`config.mk`:
```
export PLATFORM = asap7
export DESIGN_NAME = fp_add_normaliser_pipe_flat
export DESIGN_NICKNAME = d
export VERILOG_FILES = /design/src/rtl/fp_add_normaliser_pipe_pkg.sv /design/src/rtl/fp_add_normaliser_pipe_if.sv /design/src/rtl/fp_add_normaliser_pipe_lzc.sv /design/src/rtl/fp_add_normaliser_pipe.sv /design/src/flat_wrapper.sv
export SDC_FILE = /design/constraint.sdc
export NUM_CORES = 1
export LEC_CHECK = 0
export ABC_AREA = 1
export BUFFER_PORTS_ARGS = -buffer_cell BUFx2_ASAP7_75t_R
export CORE_MARGIN = 1
export CORE_UTILIZATION = 60
export CORNER = BC
export DETAILED_ROUTE_END_ITERATION = 12
export PLACE_DENSITY = 0.83
export SKIP_CTS_REPAIR_TIMING = 1
export SKIP_LAST_GASP = 1
export SLEW_MARGIN = 20
export SYNTH_ARGS = -nofsm -noshare
export SYNTH_HDL_FRONTEND = slang
export SYNTH_SLANG_ARGS = --single-unit
```
`constraint.sdc`:
```
# times in ps, capacitances in fF
create_clock -name clk -period 380 [get_ports clk]
set_clock_uncertainty 5 [all_clocks]
set_input_delay 19 -clock clk [delete_from_list [all_inputs] [get_ports clk]]
set_output_delay 19 -clock clk [all_outputs]
set_load 2 [all_outputs]
```
`src/rtl/fp_add_normaliser_pipe_pkg.sv`:
```
// rtl/fp_add_normaliser_pipe_pkg.sv - shared constants and types for the post-add normaliser
//
// Purpose: default datapath widths, the all-ones exponent helper, the exception
// flag bundle and the default-width stage payload layout.
package fp_norm_pkg;

  localparam int EXP_W_DEF = 8;
  localparam int MAN_W_DEF = 23;

  // All-ones exponent encodes infinity.
  function automatic int exp_max(input int exp_w);
    return (1 << exp_w) - 1;
  endfunction

  localparam int EXP_MAX  = exp_max(EXP_W_DEF);
  localparam int LZ_W_DEF = $clog2(MAN_W_DEF + 2);

  typedef struct packed {
    logic zero;
    logic of;
    logic uf;
  } norm_flags_t;

  // Stage-1 payload at the default widths; the top builds the same layout
  // from its own parameters.
  typedef struct packed {
    logic                   s;
    logic [EXP_W_DEF-1:0]   e;
    logic [MAN_W_DEF+1:0]   m;
    logic [LZ_W_DEF-1:0]    lz;
  } norm_payload_t;

endpackage

```
`src/rtl/fp_add_normaliser_pipe_if.sv`:
```
// rtl/fp_add_normaliser_pipe_if.sv - input/output beat bundle of the normaliser
//
// Purpose: groups the input handshake + operand and the output handshake + result.
// Ports (signals): in_valid/in_ready/in_s/in_e/in_m, out_valid/out_ready/out_s/
// out_e/out_m/out_zero/out_of/out_uf.
// master: the side that produces input beats and consumes results.
// slave : the normaliser itself.
interface fp_add_normaliser_pipe_if
  import fp_norm_pkg::*;
#(
  parameter int EXP_W = EXP_W_DEF,
  parameter int MAN_W = MAN_W_DEF
);

  logic               in_valid;
  logic               in_ready;
  logic               in_s;
  logic [EXP_W-1:0]   in_e;
  logic [MAN_W+1:0]   in_m;

  logic               out_valid;
  logic               out_ready;
  logic               out_s;
  logic [EXP_W-1:0]   out_e;
  logic [MAN_W+1:0]   out_m;
  logic               out_zero;
  logic               out_of;
  logic               out_uf;

  modport master (
    output in_valid, in_s, in_e, in_m, out_ready,
    input  in_ready, out_valid, out_s, out_e, out_m, out_zero, out_of, out_uf
  );

  modport slave (
    input  in_valid, in_s, in_e, in_m, out_ready,
    output in_ready, out_valid, out_s, out_e, out_m, out_zero, out_of, out_uf
  );

endinterface

```
`src/rtl/fp_add_normaliser_pipe_lzc.sv`:
```
// rtl/fp_add_normaliser_pipe_lzc.sv - parametrised leading-zero counter
//
// Purpose: counts leading zeros of d_i from its MSB; returns W for all-zero input.
// Ports: d_i (W bits) in, cnt_o ($clog2(W+1) bits) out.
module lzc #(
  parameter  int W  = 24,
  localparam int CW = $clog2(W + 1)
) (
  input  logic [W-1:0]  d_i,
  output logic [CW-1:0] cnt_o
);

  // Ascending scan: the highest set bit is the last one to write cnt_o.
  always_comb begin
    cnt_o = CW'(W);
    for (int i = 0; i < W; i++) begin
      if (d_i[i]) begin
        cnt_o = CW'(W - 1 - i);
      end
    end
  end

endmodule

```
`src/rtl/fp_add_normaliser_pipe.sv`:
```
// rtl/fp_add_normaliser_pipe.sv - two-stage post-addition normaliser with backpressure
//
// Purpose: takes a raw sum mantissa (carry, hidden, fraction) and exponent, returns
// a normalised mantissa/exponent with zero, overflow and underflow flags.
// Ports: clk, rst (sync, active-high), bus (slave side of fp_add_normaliser_pipe_if).
// S1 registers the operand plus its leading-zero count; S2 registers the result.
module fp_add_normaliser_pipe
  import fp_norm_pkg::*;
#(
  parameter int EXP_W = EXP_W_DEF,
  parameter int MAN_W = MAN_W_DEF
) (
  input  logic                      clk,
  input  logic                      rst,
  fp_add_normaliser_pipe_if.slave   bus
);

  localparam int MW      = MAN_W + 2;
  localparam int LZ_W    = $clog2(MAN_W + 2);
  localparam int EXP_ALL = exp_max(EXP_W);

  typedef struct packed {
    logic              s;
    logic [EXP_W-1:0]  e;
    logic [MW-1:0]     m;
    logic [LZ_W-1:0]   lz;
  } payload_t;

  logic              adv1, adv2;
  logic [LZ_W-1:0]   lz_w;

  logic              s1_valid_q, s1_valid_d;
  payload_t          s1_q, s1_d;

  logic              out_valid_q, out_valid_d;
  logic              out_s_q, out_s_d;
  logic [EXP_W-1:0]  out_e_q, out_e_d;
  logic [MW-1:0]     out_m_q, out_m_d;
  norm_flags_t       flags_q, flags_d;

  logic [EXP_W-1:0]  nrm_e;
  logic [MW-1:0]     nrm_m;
  norm_flags_t       nrm_flags;
  logic [EXP_W:0]    e_ext, e_inc, lz_ext;

  // A stage moves when the stage after it is empty or moving; S2 drains and
  // S1 refills in the same cycle, so there is no bubble.
  assign adv2        = !out_valid_q || bus.out_ready;
  assign adv1        = !s1_valid_q || adv2;
  assign bus.in_ready = adv1;

  lzc #(.W(MAN_W + 1)) u_lzc (
    .d_i   (bus.in_m[MAN_W:0]),
    .cnt_o (lz_w)
  );

  // S2 normalisation. Exponent compares run one bit wider so nothing wraps.
  always_comb begin
    e_ext     = {1'b0, s1_q.e};
    e_inc     = e_ext + (EXP_W+1)'(1);
    lz_ext    = (EXP_W+1)'(s1_q.lz);
    nrm_e     = s1_q.e;
    nrm_m     = s1_q.m;
    nrm_flags = '0;
    if (s1_q.m == '0) begin
      nrm_e          = '0;
      nrm_m          = '0;
      nrm_flags.zero = 1'b1;
    end else if (s1_q.m[MW-1]) begin
      // Carry out: shift right one, truncating the LSB.
      if (e_inc >= (EXP_W+1)'(EXP_ALL)) begin
        nrm_e        = '1;
        nrm_m        = '0;
        nrm_flags.of = 1'b1;
      end else begin
        nrm_e = e_inc[EXP_W-1:0];
        nrm_m = s1_q.m >> 1;
      end
    end else if (!s1_q.m[MAN_W]) begin
      // Leading zeros below the hidden position: shift up if the exponent allows.
      if (e_ext > lz_ext) begin
        nrm_e = s1_q.e - EXP_W'(s1_q.lz);
        nrm_m = s1_q.m << s1_q.lz;
      end else begin
        nrm_e          = '0;
        nrm_m          = '0;
        nrm_flags.uf   = 1'b1;
        nrm_flags.zero = 1'b1;
      end
    end
  end

  always_comb begin
    s1_valid_d  = s1_valid_q;
    s1_d        = s1_q;
    out_valid_d = out_valid_q;
    out_s_d     = out_s_q;
    out_e_d     = out_e_q;
    out_m_d     = out_m_q;
    flags_d     = flags_q;
    if (adv1) begin
      s1_valid_d = bus.in_valid;
      s1_d.s     = bus.in_s;
      s1_d.e     = bus.in_e;
      s1_d.m     = bus.in_m;
      s1_d.lz    = lz_w;
    end
    if (adv2) begin
      out_valid_d = s1_valid_q;
      if (s1_valid_q) begin
        out_s_d = s1_q.s;
        out_e_d = nrm_e;
        out_m_d = nrm_m;
        flags_d = nrm_flags;
      end
    end
  end

  always_ff @(posedge clk) begin
    if (rst) begin
      s1_valid_q  <= 1'b0;
      s1_q        <= '0;
      out_valid_q <= 1'b0;
      out_s_q     <= 1'b0;
      out_e_q     <= '0;
      out_m_q     <= '0;
      flags_q     <= '0;
    end else begin
      s1_valid_q  <= s1_valid_d;
      s1_q        <= s1_d;
      out_valid_q <= out_valid_d;
      out_s_q     <= out_s_d;
      out_e_q     <= out_e_d;
      out_m_q     <= out_m_d;
      flags_q     <= flags_d;
    end
  end

  assign bus.out_valid = out_valid_q;
  assign bus.out_s     = out_s_q;
  assign bus.out_e     = out_e_q;
  assign bus.out_m     = out_m_q;
  assign bus.out_zero  = flags_q.zero;
  assign bus.out_of    = flags_q.of;
  assign bus.out_uf    = flags_q.uf;

endmodule

```
`src/flat_wrapper.sv`:
```
// flat-port wrapper written by rule: the top's interface ports become plain ports
module fp_add_normaliser_pipe_flat import fp_norm_pkg::*;
#(
  parameter int EXP_W = EXP_W_DEF,
  parameter int MAN_W = MAN_W_DEF
)
  (clk, rst, bus_in_valid, bus_in_s, bus_in_e, bus_in_m, bus_out_ready, bus_in_ready, bus_out_valid, bus_out_s, bus_out_e, bus_out_m, bus_out_zero, bus_out_of, bus_out_uf);
  fp_add_normaliser_pipe_if #(.EXP_W(EXP_W), .MAN_W(MAN_W)) bus_i ();
  input  logic clk;
  input  logic rst;
  input wire logic [$bits(bus_i.in_valid)-1:0] bus_in_valid;
  input wire logic [$bits(bus_i.in_s)-1:0] bus_in_s;
  input wire logic [$bits(bus_i.in_e)-1:0] bus_in_e;
  input wire logic [$bits(bus_i.in_m)-1:0] bus_in_m;
  input wire logic [$bits(bus_i.out_ready)-1:0] bus_out_ready;
  output wire logic [$bits(bus_i.in_ready)-1:0] bus_in_ready;
  output wire logic [$bits(bus_i.out_valid)-1:0] bus_out_valid;
  output wire logic [$bits(bus_i.out_s)-1:0] bus_out_s;
  output wire logic [$bits(bus_i.out_e)-1:0] bus_out_e;
  output wire logic [$bits(bus_i.out_m)-1:0] bus_out_m;
  output wire logic [$bits(bus_i.out_zero)-1:0] bus_out_zero;
  output wire logic [$bits(bus_i.out_of)-1:0] bus_out_of;
  output wire logic [$bits(bus_i.out_uf)-1:0] bus_out_uf;
  assign bus_i.in_valid = bus_in_valid;
  assign bus_i.in_s = bus_in_s;
  assign bus_i.in_e = bus_in_e;
  assign bus_i.in_m = bus_in_m;
  assign bus_i.out_ready = bus_out_ready;
  assign bus_in_ready = bus_i.in_ready;
  assign bus_out_valid = bus_i.out_valid;
  assign bus_out_s = bus_i.out_s;
  assign bus_out_e = bus_i.out_e;
  assign bus_out_m = bus_i.out_m;
  assign bus_out_zero = bus_i.out_zero;
  assign bus_out_of = bus_i.out_of;
  assign bus_out_uf = bus_i.out_uf;
  fp_add_normaliser_pipe #(.EXP_W(EXP_W), .MAN_W(MAN_W)) u_core (.clk(clk), .rst(rst), .bus(bus_i));
endmodule
```
Yosys cells after proc, flatten, opt, wreduce, memory -nomap -nowiden
Index checks and enable logic that the tools add are counted.
- ROM bits: 0
- output and inout bits: 39
- memories: 0
- input port bits: 38
- latch bits: 0
- logic and storage cells: 64
- flip-flop bits (word level): 78
- RAM bits: 0
- add/subtract/negate cells: 2
- bitwise gates (word level): 0
- multiplexer cells: 41
- $lt $le $gt $ge: 2
- $mul: 0
- div/mod/pow operators: 0
- reduce and logical (&&, ||, !) cells: 6
- shifts and indexed selects: 1
- eq/ne operators: 0
- operators by type and width (kind ; number):
    two-way mux 5 bit ; 23
    two-way mux 25 bit ; 4
    two-way mux 8 bit ; 5
    zero test 25 bit ; 1
    << shifter 25 x 5 -> 25 bit ; 1
    two-way mux 24 bit ; 1
    adder 8 x 1 -> 9 bit (second input constant) ; 1
    >= comparator 9 x 8 -> 1 bit (second input constant) ; 1
    greater-than comparator 8 x 5 -> 1 bit ; 1
    subtractor 8 x 5 -> 8 bit ; 1
    two-way mux 1 bit ; 6
    two-way mux 4 bit ; 1
    zero test 1 bit ; 2
    logical OR 1 bit ; 2
    two-way mux 2 bit ; 1
    AND reduction 2 bit ; 1

Longest topological paths before layout
Gate-level depths: netlist (run 1).
- depth after elaboration: 24
- depth in mapped cells: 14
- depth with buffers taken out: 14

Hierarchy
From an unflattened synthesis (run 1), not the netlist that was laid out.
- cells, all modules: 906
- area, all modules: 101.841 µm²
- by module, submodules not included (module ; area an instance (µm²) ; times used ; sequential area each (µm²) ; cells an instance):
    fp_add_normaliser_pipe ; 96.709 ; 1 ; 22.745 ; 847
    lzc ; 5.132 ; 1 ; 0.000 ; 59

Worst setup path after synthesis (run 1)
OpenSTA, ideal clock, no wires.
- path type: register to register
- from: register u_core.s1_q (netlist bit u_core.lz_ext[0])
- to: register u_core.out_m_q[6] (netlist: u_core.bus.out_m[6])
- arrival: 288.9 ps
- library setup time: 15.0 ps
- data required time: 360.0 ps
- period minus slack after synthesis: 309.0 ps
- setup slack: 71.0 ps
- cell stages (with the launch flop): 15
- path buffers: 3
- cells stage by stage: DFFHQNx1 > BUFx6f > BUFx3 > NOR2x1 > FAx1 > INVx1 > FAx1 > AO21x1 > OR2x2 > NAND2x2 > NAND2x2 > AND3x4 > BUFx6f > AND3x1 > OA21x2
- cells in the longest elaborated chain, start to end: 5
- elaborated cells between the ends (all ways): 6
- those cells by class: 1 x order compare; 1 x shift; 4 x mux
- ends and longest elaborated chain (item ; RTL line ; source):
    from (decl) ; fp_add_normaliser_pipe.sv:33 ; payload_t s1_q, s1_d;
    from (signal assigned) ; fp_add_normaliser_pipe.sv:122 ; s1_q <= '0;
    from (signal assigned) ; fp_add_normaliser_pipe.sv:130 ; s1_q <= s1_d;
    greater-than comparator 8 x 5 -> 1 bit / << shifter 25 x 5 -> 25 bit (equally long branches) ; fp_add_normaliser_pipe.sv:81, fp_add_normaliser_pipe.sv:83 ;
    two-way mux 25 bit (*) ; fp_add_normaliser_pipe.sv:81 ; if (e_ext > lz_ext) begin
    two-way mux 25 bit (*) ; fp_add_normaliser_pipe.sv:79 ; end else if (!s1_q.m[MAN_W]) begin
    two-way mux 25 bit (*) ; fp_add_normaliser_pipe.sv:69 ; end else if (s1_q.m[MW-1]) begin
    two-way mux 25 bit (*) ; fp_add_normaliser_pipe.sv:65 ; if (s1_q.m == '0) begin
    to (signal assigned) ; fp_add_normaliser_pipe.sv:134 ; out_m_q <= out_m_d;
    to (decl) ; fp_add_normaliser_pipe.sv:38 ; logic [MW-1:0] out_m_q, out_m_d;
Mark *: on every way between the ends. The rest lies on a longest branch, timed or not.
A chain may end at the register's enable or synchronous reset.

Worst setup path in the final report (run 1)
- from: register u_core.s1_q (netlist bit u_core.e_ext[0])
- to: register u_core.out_e_q[5] (netlist: u_core.bus.out_e[5])
- cells in the longest elaborated chain, start to end: 5
- elaborated cells between the ends (all ways): 9
- those cells by class: 2 x add/sub; 2 x order compare; 5 x mux
- ends and longest elaborated chain (item ; RTL line ; source):
    adder 8 x 1 -> 9 bit, or another cell as far along ; fp_add_normaliser_pipe.sv:60 ; e_inc = e_ext + (EXP_W+1)'(1);
    >= comparator 9 x 8 -> 1 bit / two-way mux 8 bit (equally long branches) ; fp_add_normaliser_pipe.sv:71, fp_add_normaliser_pipe.sv:81 ;
    two-way mux 8 bit, on equally long branches ; fp_add_normaliser_pipe.sv:71, fp_add_normaliser_pipe.sv:79 ;
    two-way mux 8 bit (*) ; fp_add_normaliser_pipe.sv:69 ;
    two-way mux 8 bit (*) ; fp_add_normaliser_pipe.sv:65 ;
    to (signal assigned) ; fp_add_normaliser_pipe.sv:133 ; out_e_q <= out_e_d;
    to (decl) ; fp_add_normaliser_pipe.sv:37 ; logic [EXP_W-1:0] out_e_q, out_e_d;
Marked as above.

==> flow_metrics.py, run 1 <==
metrics = {
    "outcome": {
        "outcome": "completed",
    },
    "timing": {
        "period_needed_ps": 297,
        "hold_violations": 0,
        "tns_ps": 0,
        "fmax_ghz": 3.37,
        "post-route-period-util_pct": 78.1,
        "max_slew_margin_pct": 57.5,
        "worstMarginPinSlew_ps": 136,
        "finalMaxSlewViolations": 0,
        "setup_viol": 0,
        "rsz0062_at_grt": "false",
    },
    "clocking": {
        "clk_pin_slew_ps": 19,
        "clock_latency_ps": 48,
        "cts_inserted_buffers": 9,
        "clockBufferDepth": 2,
        "cts_tree": "done",
        "cts_root_buf": "BUFx4",
        "htree_levels": 3,
        "cts.sinks": 78,
    },
    "power": {
        "power_density_nw_per_um2": 9490,
        "p_seq_share_pct": 38.0,
        "p_int_uw": 653,
        "p_leak_nw": 59.8,
        "p_switching_uw": 249,
        "ir_worst_vdd_uv": 4040,
        "p_comb_share_pct": 28.4,
        "clock_power_share_pct": 33.6,
        "p_sw_share_pct": 27.6,
    },
    "synth": {
        "syn_nets": 784,
        "yosys.cell_types.count": 36,
        "synth.area.top_cells": "DFFHQNx1, OA21x2, AO21x1",
        "avgSynthCellArea_sq_um": 0.112,
        "synthArstFlopShare_pct": 0,
        "synthDominantCellAreaShare_pct": 27.4,
        "synth_seq_area_share_pct": 27.4,
        "ys_warn_count": 1,
        "synthFlopType": "DFFHQNx1",
        "synth_area_sq_um": 82.9,
        "ys_seq_elements": 78,
        "yosys.area.top_type": "DFFHQNx1",
        "syn_inst": 743,
    },
    "layout": {
        "multi_input_area_sq_um": 51.1,
        "area_growth_pct": 14.7,
        "antennaDiodeCount": 0,
        "final_common_cell": "BUFx2",
        "nets": 890,
        "register_area_sq_um": 22.7,
        "utilization_pct": 69.9,
        "mostFrequentLayoutCells": "BUFx2, OA21x2, INVx1",
        "layout-drive-gt1-share_pct": 43.7,
        "fill_cells": 716,
    },
    "worst_hold_path": {
        "hp-class": "in -> reg",
    },
    "detailed_routing": {
        "via_per_inst": 7.12,
        "drc": 0,
        "wl_mm": 1.72,
        "via_count": 6690,
        "postRouteAntennaNets": 0,
        "drtIter0Drc": 171,
        "dr.pass1.iters": 4,
        "post_drt_wl_per_cell_um": 1.83,
    },
    "grt": {
        "grt.total_usage_pct": 10.8,
        "grt_pass1_vias": 5840,
        "grt_pass1_wl_mm": 2.70,
        "grt_start_max_net_pins": 45,
        "grt-ovfl-total": 0,
    },
    "floorplanning": {
        "design.portCount": 77,
        "die_h_um": 13.8,
        "core-area_sq_um": 136,
        "die_area_sq_um": 189,
        "start_util_pct": 60.9,
        "core.rowCount": 43,
        "die_w_um": 13.8,
    },
    "setup_path": {
        "cp-start-kind": "register",
        "end_kind": "register",
        "critical_path.max_stage_delay_ps": 55,
        "cp_slowest_cell": "DFFHQNx1",
        "crit_chain": "INVx1, NOR2x1, FAx1, INVx1, FAx1, AO21x1, OR2x2, NAND2x2, NAND2x2, AND2x4, AO221x1, AO21x1, AND2x4",
        "crit_required_ps": 421,
        "crit_fanout": 10,
        "path_buf_inv": 2,
        "path_class": "reg -> reg",
        "critPathArrivalTime_ps": 338,
        "crit_family": "simple AND/OR/NAND/NOR gates",
    },
    "flow_run": {
        "cap_violations": 0,
    },
    "place": {
        "hpwl_mm": 1.35,
        "portBuffers": 76,
        "place_congestion": 0.608,
    },
}
[stage by stage]
step / cells / setup WS [ps] / total power [mW] / cell area (sq um) / hold slack (ps)
floorplan: 743 / 71.0 / 0.557 / 82.9 / 19.1
CTS: 882 / 83.9 / 0.889 / 90.8 / -23.0
detailed placement: 866 / 81.9 / 0.595 / 88.0 / 31.2
global placement: 866 / 89.0 / 0.593 / 88.0 / 30.9
global route: 940 / 72.5 / 0.923 / 95.0 / 1.04
finish: 940 / 83.2 / 0.902 / 95.0 / 3.54
[worst reg2reg max path, stage by stage, from the launching register on]
cell and delay [ps]:
DFFHQNx1 55, INVx1 21, NOR2x1 16, FAx1 15
INVx1 15, FAx1 23, AO21x1 26, OR2x2 23
NAND2x2 13, NAND2x2 10, AND2x4 21, AO221x1 22
AO21x1 17, AND2x4 15
[synth_stat cells (10+ instances only)]
master and count:
OA21x2 127, OAI21x1 12, NAND2x1 29, OA211x2 10
AND2x2 51, AO21x1 92, AOI21x1 22, AO221x1 27
INVx1 115, NOR2x1 55, BUFx2 45, AND3x1 20
DFFHQNx1 78
[per-layer routing]
layer  vias to the layer above  routed length, um  track usage (%)
M1                        2715                  -                -
M2                        3465                675             26.7
M3                         462                798             19.9
M4                          46                196             2.57
M5                           2                 46             3.42
M6                           0                  4                0
M7                           -                  0                0
[path summary, 6_finish.rpt]
check                            start                   end  slack (ps)  depth (start not counted)
setup / recovery       u_core.e_ext[0]   u_core.bus.out_e[5]          83                         13
hold reg to reg   u_core.bus.out_m[22]  u_core.bus.out_m[22]          39                          1
hold / removal                     rst      u_core.lz_ext[0]           4                          4
setup reg to reg       u_core.e_ext[0]   u_core.bus.out_e[5]          83                         13
[flip-flops by register name, indices dropped and copies added (netlist names)]
register              cells
u_core.s1_q              26
u_core.bus.out_m         25
u_core.e_ext              8
u_core.bus.out_zero       1
u_core.s1_valid_q         1
u_core.bus.out_uf         1
u_core.bus.out_of         1
u_core.bus.out_e          8
u_core.bus.out_valid      1
u_core.lz_ext             5
u_core.bus.out_s          1
[logic make-up (layout without fill, tap and decap cells)]
group	after synthesis	count (layout)	share of synthesized area, %
AOI/OAI and AO/OA	304	304	38.7
xor gates and xnor gates	10	10	1.95
adders and majority gates	4	4	0.897
buffers and inverters	167	278	10.9
DFF	78	78	27.4
and+or+nand+nor	180	180	20.0
[final cells by class]
class                   count  share of cell area [%]
multi-input cells         498                    53.7
flip-flops and latches     78                    23.9
repair buffers            146                    11.4
inverters                 116                    5.35
clock buffers              15                    2.84
well taps                  86                    2.64
clock inverters             1                  0.0767
[power groups by stage]
stage          Clock [mW]  Combinational, mW  Sequential, mW
2_1_floorplan           0              0.206           0.351
3_3_place_gp            0              0.239           0.354
3_5_place_dp            0              0.242           0.354
4_1_cts             0.304              0.242           0.343
5_1_grt             0.313              0.267           0.344
6_report            0.303              0.256           0.343
No activity file was read; power rests on OpenSTA's default activity.
==> inputs of run 2 (changes only) <==
--- a/config.mk
+++ b/config.mk
@@ -5,7 +5,7 @@
 export SDC_FILE = /design/constraint.sdc
 export NUM_CORES = 1
 export LEC_CHECK = 0
-export ABC_AREA = 1
+export ABC_AREA = 0
 export BUFFER_PORTS_ARGS = -buffer_cell BUFx2_ASAP7_75t_R
 export CORE_MARGIN = 1
 export CORE_UTILIZATION = 60
==> constraint.sdc (replaced) <==
# times in ps, capacitances in fF
create_clock -name clk -period 310 [get_ports clk]
set_clock_uncertainty 5 [all_clocks]
set_input_delay 15.5 -clock clk [delete_from_list [all_inputs] [get_ports clk]]
set_output_delay 15.5 -clock clk [all_outputs]
set_load 2 [all_outputs]
==> run 2 against run 1 <==
Utilization up 1.3 points; register-to-register slack got worse by 65 ps; die area is essentially flat; via count up 6.8%; first-iteration DRC count increased by 50%; sequential power rose by 25%; cell area is 1.9% higher; combinational power increased by 21%; synthesized cell count is 3.8% lower; power grew 26%; flip-flop and latch count unchanged; critical path type unchanged; critical endpoint is now u_core.bus.out_m[0]; largest power group unchanged.
==> flow_metrics.py, run 2 <==
metrics = {
    "outcome": {
        "outcome": "completed",
    },
    "power": {
        "ir_worst_vdd_uv": 6480,
        "p_seq_share_pct": 37.6,
        "clock_power_share_pct": 35.2,
        "p_leak_nw": 63.1,
        "p_sw_share_pct": 27.9,
        "p_comb_share_pct": 27.2,
        "p_int_uw": 820,
        "p_switching_uw": 317,
        "power_density_nw_per_um2": 11700,
    },
    "synth": {
        "synth_seq_area_share_pct": 27.4,
        "synth_area_sq_um": 82.9,
        "ys_warn_count": 1,
        "syn_inst": 715,
        "avgSynthCellArea_sq_um": 0.116,
        "synth_commonest_cells": "OA211x2, INVx1, DFFHQNx1, OA21x2, OR3x1",
        "synth.area.top_cells": "DFFHQNx1, OA211x2, OA21x2",
        "ys_seq_elements": 78,
        "synthArstFlopShare_pct": 0,
        "yosys.cell_types.count": 38,
        "yosys.area.top_type": "DFFHQNx1",
        "synthDominantCellAreaShare_pct": 27.4,
        "syn_nets": 756,
        "synthFlopType": "DFFHQNx1",
        "yosysMostFrequentCell": "OA211x2",
    },
    "detailed_routing": {
        "via_per_inst": 7.67,
        "drtIter0Drc": 256,
        "via_count": 7142,
        "dr.pass1.iters": 4,
        "wl_mm": 1.87,
        "postRouteAntennaNets": 0,
        "drc": 0,
        "post_drt_wl_per_cell_um": 2.01,
    },
    "layout": {
        "largest_register_ff_count": 26,
        "nets": 881,
        "utilization_pct": 71.2,
        "area_growth_pct": 16.8,
        "layout-drive-gt1-share_pct": 50.3,
        "multi_input_area_sq_um": 51.7,
        "antennaDiodeCount": 0,
        "design_area_sq_um": 96.8,
        "register_area_sq_um": 22.8,
        "final_common_cell": "BUFx2",
        "fill_cells": 707,
        "top_register": "u_core.s1_q",
        "mostFrequentLayoutCells": "BUFx2, OA211x2, INVx1",
    },
    "floorplanning": {
        "design.portCount": 77,
        "die_area_sq_um": 189,
        "core.rowCount": 43,
        "start_util_pct": 60.9,
        "die_h_um": 13.8,
        "die_w_um": 13.8,
        "core-area_sq_um": 136,
    },
    "timing": {
        "hold_violations": 0,
        "fmax_ghz": 3.43,
        "setup_viol": 0,
        "finalMaxSlewViolations": 0,
        "worstMarginPinSlew_ps": 139,
        "period_needed_ps": 292,
        "rsz0062_at_grt": "false",
        "max_slew_margin_pct": 56.5,
        "post-route-period-util_pct": 94.1,
    },
    "setup_path": {
        "end_kind": "register",
        "crit_family": "simple AND/OR/NAND/NOR gates",
        "crit_cells": 12,
        "crit_chain": "INVx2, AND2x2, FAx1, INVx1, FAx1, INVx1, MAJx2, AO21x2, OAI21x1, AND3x4, AND4x1, OA21x2",
        "reg2reg_depth": 12,
        "critPathArrivalTime_ps": 328,
        "critical_path.max_stage_delay_ps": 43,
        "cp_slowest_cell": "DFFHQNx1",
        "crit_required_ps": 347,
        "path_buf_inv": 3,
        "crit_fanout": 15,
        "cp-start-kind": "register",
        "path_class": "reg -> reg",
    },
    "place": {
        "hpwl_mm": 1.40,
        "dpl_cell_area_sq_um": 88.6,
        "portBuffers": 76,
        "place_congestion": 0.597,
    },
    "clocking": {
        "cts_inserted_buffers": 9,
        "clockBufferDepth": 2,
        "cts.sinks": 78,
        "cts_tree": "done",
        "clk_pin_slew_ps": 19,
        "cts_root_buf": "BUFx4",
        "clock_latency_ps": 50,
        "htree_levels": 3,
    },
    "grt": {
        "grt_pass1_vias": 6117,
        "grt.total_usage_pct": 11.3,
        "grt_pass1_wl_mm": 2.88,
        "grt-ovfl-total": 0,
        "grt_start_max_net_pins": 72,
    },
    "worst_hold_path": {
        "hp-class": "in -> reg",
        "min_path_cells": 4,
    },
    "flow_run": {
        "cap_violations": 0,
    },
}
-- run 2: cell types whose count changed after synthesis, moves of 24 or more --
cell,before,now
NOR2x1,55,17
AND2x2,51,9
OA21x2,127,72
INVx1,115,91
OA211x2,10,103
AO21x1,92,41
OR2x2,2,34
OR3x1,0,46
-- run 2: final timing paths --
path | start | endpoint | slack, ps
setup / recovery | u_core.lz_ext[0] | u_core.bus.out_m[0] | 18
hold / removal | bus_in_m[15] | u_core.s1_q[20] | 0.8
setup reg to reg | u_core.lz_ext[0] | u_core.bus.out_m[0] | 18
hold reg to reg | u_core.bus.out_zero | u_core.bus.out_zero | 36
-- run 2: cell families (layout without fill, tap and decap cells) --
family | Yosys count | after routing | synth area share, %
flip-flops | 78 | 78 | 27.4
AO/OA/AOI/OAI | 286 | 286 | 38.7
XOR/XNOR | 8 | 8 | 1.55
adder cells (fa/ha/maj) | 5 | 5 | 1.06
AND/OR/NAND/NOR | 193 | 193 | 20.9
buffers and inverters | 145 | 275 | 10.4
-- run 2: per-layer routing --
layer	wire (um)	global-route usage, %	vias up
M7	0	0	-
M6	0	0	0
M5	33	2.16	2
M4	239	3.56	45
M3	885	21.1	589
M2	713	28.4	3711
M1	-	-	2795
-- run 2: cell type report --
class | instances | share of cell area (%)
Multi-Input combinational cell | 492 | 53.4
Tap cell | 86 | 2.59
Clock buffer | 14 | 2.88
Inverter | 92 | 4.25
Sequential cell | 78 | 23.5
Clock inverter | 2 | 0.407
Timing Repair Buffer | 167 | 13.0
-- run 2: tightest hold or removal path, stage by stage --
cell	delay, ps
BUFx2	13
INVx1	9
NAND2x1	6
OA211x2	23
-- run 2: through the flow --
step,worst slack [ps],cells,TNS (ps),power [mW],hold slack (ps)
5_1_grt,8.38,931,0,1.16,1.31
3_3_place_gp,21.5,846,0,0.725,27.9
2_1_floorplan,-5.90,715,-27.9,0.681,16.1
3_5_place_dp,18.3,846,0,0.729,28.1
4_1_cts,21.6,862,0,1.12,-25.6
6_report,18.3,931,0,1.14,0.783
-- run 2: power by group through the flow --
| stage | combinational [mW] | clock, mW | sequential [mW] |
|---|---|---|---|
| after floorplan | 0.244 | 0 | 0.437 |
| after global placement | 0.284 | 0 | 0.441 |
| after detailed placement | 0.287 | 0 | 0.441 |
| after CTS | 0.288 | 0.400 | 0.427 |
| after global routing | 0.321 | 0.413 | 0.429 |
| final | 0.309 | 0.400 | 0.428 |
==> inputs of run 3 (changes only) <==
--- a/config.mk
+++ b/config.mk
@@ -8,10 +8,11 @@
 export ABC_AREA = 0
 export BUFFER_PORTS_ARGS = -buffer_cell BUFx2_ASAP7_75t_R
 export CORE_MARGIN = 1
-export CORE_UTILIZATION = 60
+export CORE_UTILIZATION = 53
 export CORNER = BC
 export DETAILED_ROUTE_END_ITERATION = 12
-export PLACE_DENSITY = 0.83
+export MAX_ROUTING_LAYER = M5
+export PLACE_DENSITY = 0.75
 export SKIP_CTS_REPAIR_TIMING = 1
 export SKIP_LAST_GASP = 1
 export SLEW_MARGIN = 20
==> run 3 against run 2 <==
Flip-flop and latch count did not move; fmax fell by 0.18%; final cell count rose by 0.75%; non-clock buffer count rose by 1; largest cell class unchanged; first-iteration DRC count fell by 29%; power fell by 9.9%; combinational power barely moved; critical path type unchanged; die area rose by 11%; count of clock-buffer cells in the layout fell by 1; clock power fell by 29%; routed wire length rose by 2.0%.
==> flow_metrics.py, run 3 (same netlist as run 2, synthesis figures left out) <==
metrics = {
    "grt": {
        "grt-ovfl-total": 0,
        "globalRoutem3Util_pct": 19.4,
        "grt_pass1_vias": 6069,
        "top_usage_layer": "M2",
        "grt_use_m4_pct": 2.26,
        "grt_start_max_net_pins": 72,
        "use_m2_pct": 27.9,
        "grt_pass1_wl_mm": 2.97,
        "grt.total_usage_pct": 14.1,
    },
    "clocking": {
        "cts_tree": "done",
        "clk_pin_slew_ps": 19,
        "htree_levels": 3,
        "cts.sinks": 78,
        "cts_inserted_buffers": 9,
        "clockBufferDepth": 2,
        "cts_root_buf": "BUFx4",
        "clock_latency_ps": 49,
    },
    "setup_path": {
        "crit_required_ps": 346,
        "crit_chain": "INVx2, AND2x2, FAx1, INVx1, FAx1, INVx1, MAJx2, AO21x2, OAI21x1, AND3x4, AND4x1, OA21x2",
        "critical_path.max_stage_delay_ps": 44,
        "crit_fanout": 15,
        "cp_slowest_cell": "DFFHQNx1",
        "critPathArrivalTime_ps": 328,
        "end_kind": "register",
        "path_class": "reg -> reg",
        "startpoint": "u_core.lz_ext[0]",
        "cp-start-kind": "register",
        "timing.rr.start": "u_core.lz_ext[0]",
        "reg2reg_depth": 12,
    },
    "worst_hold_path": {
        "min_path_cells": 4,
        "hp-class": "in -> reg",
        "hp-start": "bus_in_m[18]",
    },
    "timing": {
        "max_slew_margin_pct": 56.8,
        "hold_violations": 0,
        "worstMarginPinSlew_ps": 138,
        "fmax_ghz": 3.42,
        "fin_ws_ps": 17.7,
        "setup_viol": 0,
        "period_needed_ps": 292,
        "rsz0062_at_grt": "false",
        "post-route-period-util_pct": 94.3,
        "finalMaxSlewViolations": 0,
    },
    "detailed_routing": {
        "via_per_inst": 7.49,
        "post_drt_wl_per_cell_um": 2.04,
        "drc": 0,
        "postRouteAntennaNets": 0,
        "drtIter0Drc": 182,
        "wl_mm": 1.91,
        "via_count": 7021,
        "dr.pass1.iters": 6,
    },
    "layout": {
        "antennaDiodeCount": 0,
        "instances_no_fill": 938,
        "utilization_pct": 61.9,
        "fill_cells": 836,
        "final_common_cell": "BUFx2",
        "top_register": "u_core.s1_q",
        "layout-drive-gt1-share_pct": 50.4,
        "nets": 882,
        "largest_register_ff_count": 26,
        "mostFrequentLayoutCells": "BUFx2, OA211x2, INVx1",
        "area_growth_pct": 15.7,
    },
    "power": {
        "p_leak_nw": 62.2,
        "ir_worst_vdd_uv": 3080,
        "power_density_nw_per_um2": 10700,
        "p_total_mw": 1.02,
    },
    "floorplanning": {
        "die_area_sq_um": 210,
        "core-area_sq_um": 155,
        "design.portCount": 77,
        "core.rowCount": 46,
        "die_h_um": 14.5,
        "start_util_pct": 53.5,
        "die_w_um": 14.5,
    },
    "place": {
        "portBuffers": 76,
        "place_congestion": 0.624,
        "dp.cells": 853,
        "place_worst_setup_slack_ps": 17.1,
        "hpwl_mm": 1.44,
    },
    "outcome": {
        "outcome": "completed",
    },
    "flow_run": {
        "cap_violations": 0,
    },
}
==> run 3: cell count changes in the layout (fill, tap and decap cells not counted) <==
cell          previous run  this run
BUFx2                  145       146
BUFx24                   4         0
INVx5                    1         3
BUFx4f                   1         0
BUFx6f                   1         2
BUFx12                   0         3
CKINVDCx5p33             1         0
==> run 3: power by group <==
part / leakage [nW] / total [mW] / internal [mW] / switching [mW]
logic: 47.9 / 0.311 / 0.166 / 0.145
clock network: 1.63 / 0.285 / 0.145 / 0.140
registers: 12.6 / 0.429 / 0.404 / 0.0248
==> run 3: critical path, delay by kind of cell (launching register included) <==
family          cells  cell delay, ps
simple gates        3              73
fa+ha+maj           3              70
compound gates      3              56
flops               1              44
buf+inv             3              32
==> run 3: per-stage QoR <==
stage               cell area, sq um  hold WS [ps]  TNS (ps)
floorplan                       83.4          16.1     -27.9
global placement                88.9          28.0         0
detailed placement              88.9          27.9         0
CTS                             90.9         -26.8         0
global route                    95.9         0.685         0
finish                          95.9          3.55         0
==> run 3: per-layer routing <==
metal | wire length (um) | share of wire (%) | vias up
M7 | 0 | 0 | -
M6 | 0 | 0 | 0
M5 | 47 | 2.5 | 0
M4 | 196 | 10 | 51
M3 | 888 | 47 | 464
M2 | 777 | 41 | 3709
M1 | - | - | 2797
==> run 3: area by class of cell <==
| class | count | area [sq um] | area share, % |
|---|---|---|---|
| clock buffer | 13 | 1.69 | 1.76 |
| clock inverter | 3 | 0.277 | 0.289 |
| sequential | 78 | 22.8 | 23.7 |
| inverter | 92 | 4.11 | 4.29 |
| tap | 92 | 2.68 | 2.80 |
| multi-input combinational | 492 | 51.7 | 53.9 |
| timing repair buffer | 168 | 12.7 | 13.2 |
==> run 3: worst paths after layout <==
check	slack (ps)	end
worst max-delay path	18	u_core.bus.out_m[0]
worst min-delay path	4	u_core.s1_q[23]
worst max register to register	18	u_core.bus.out_m[0]
worst min register to register	37	u_core.bus.out_zero
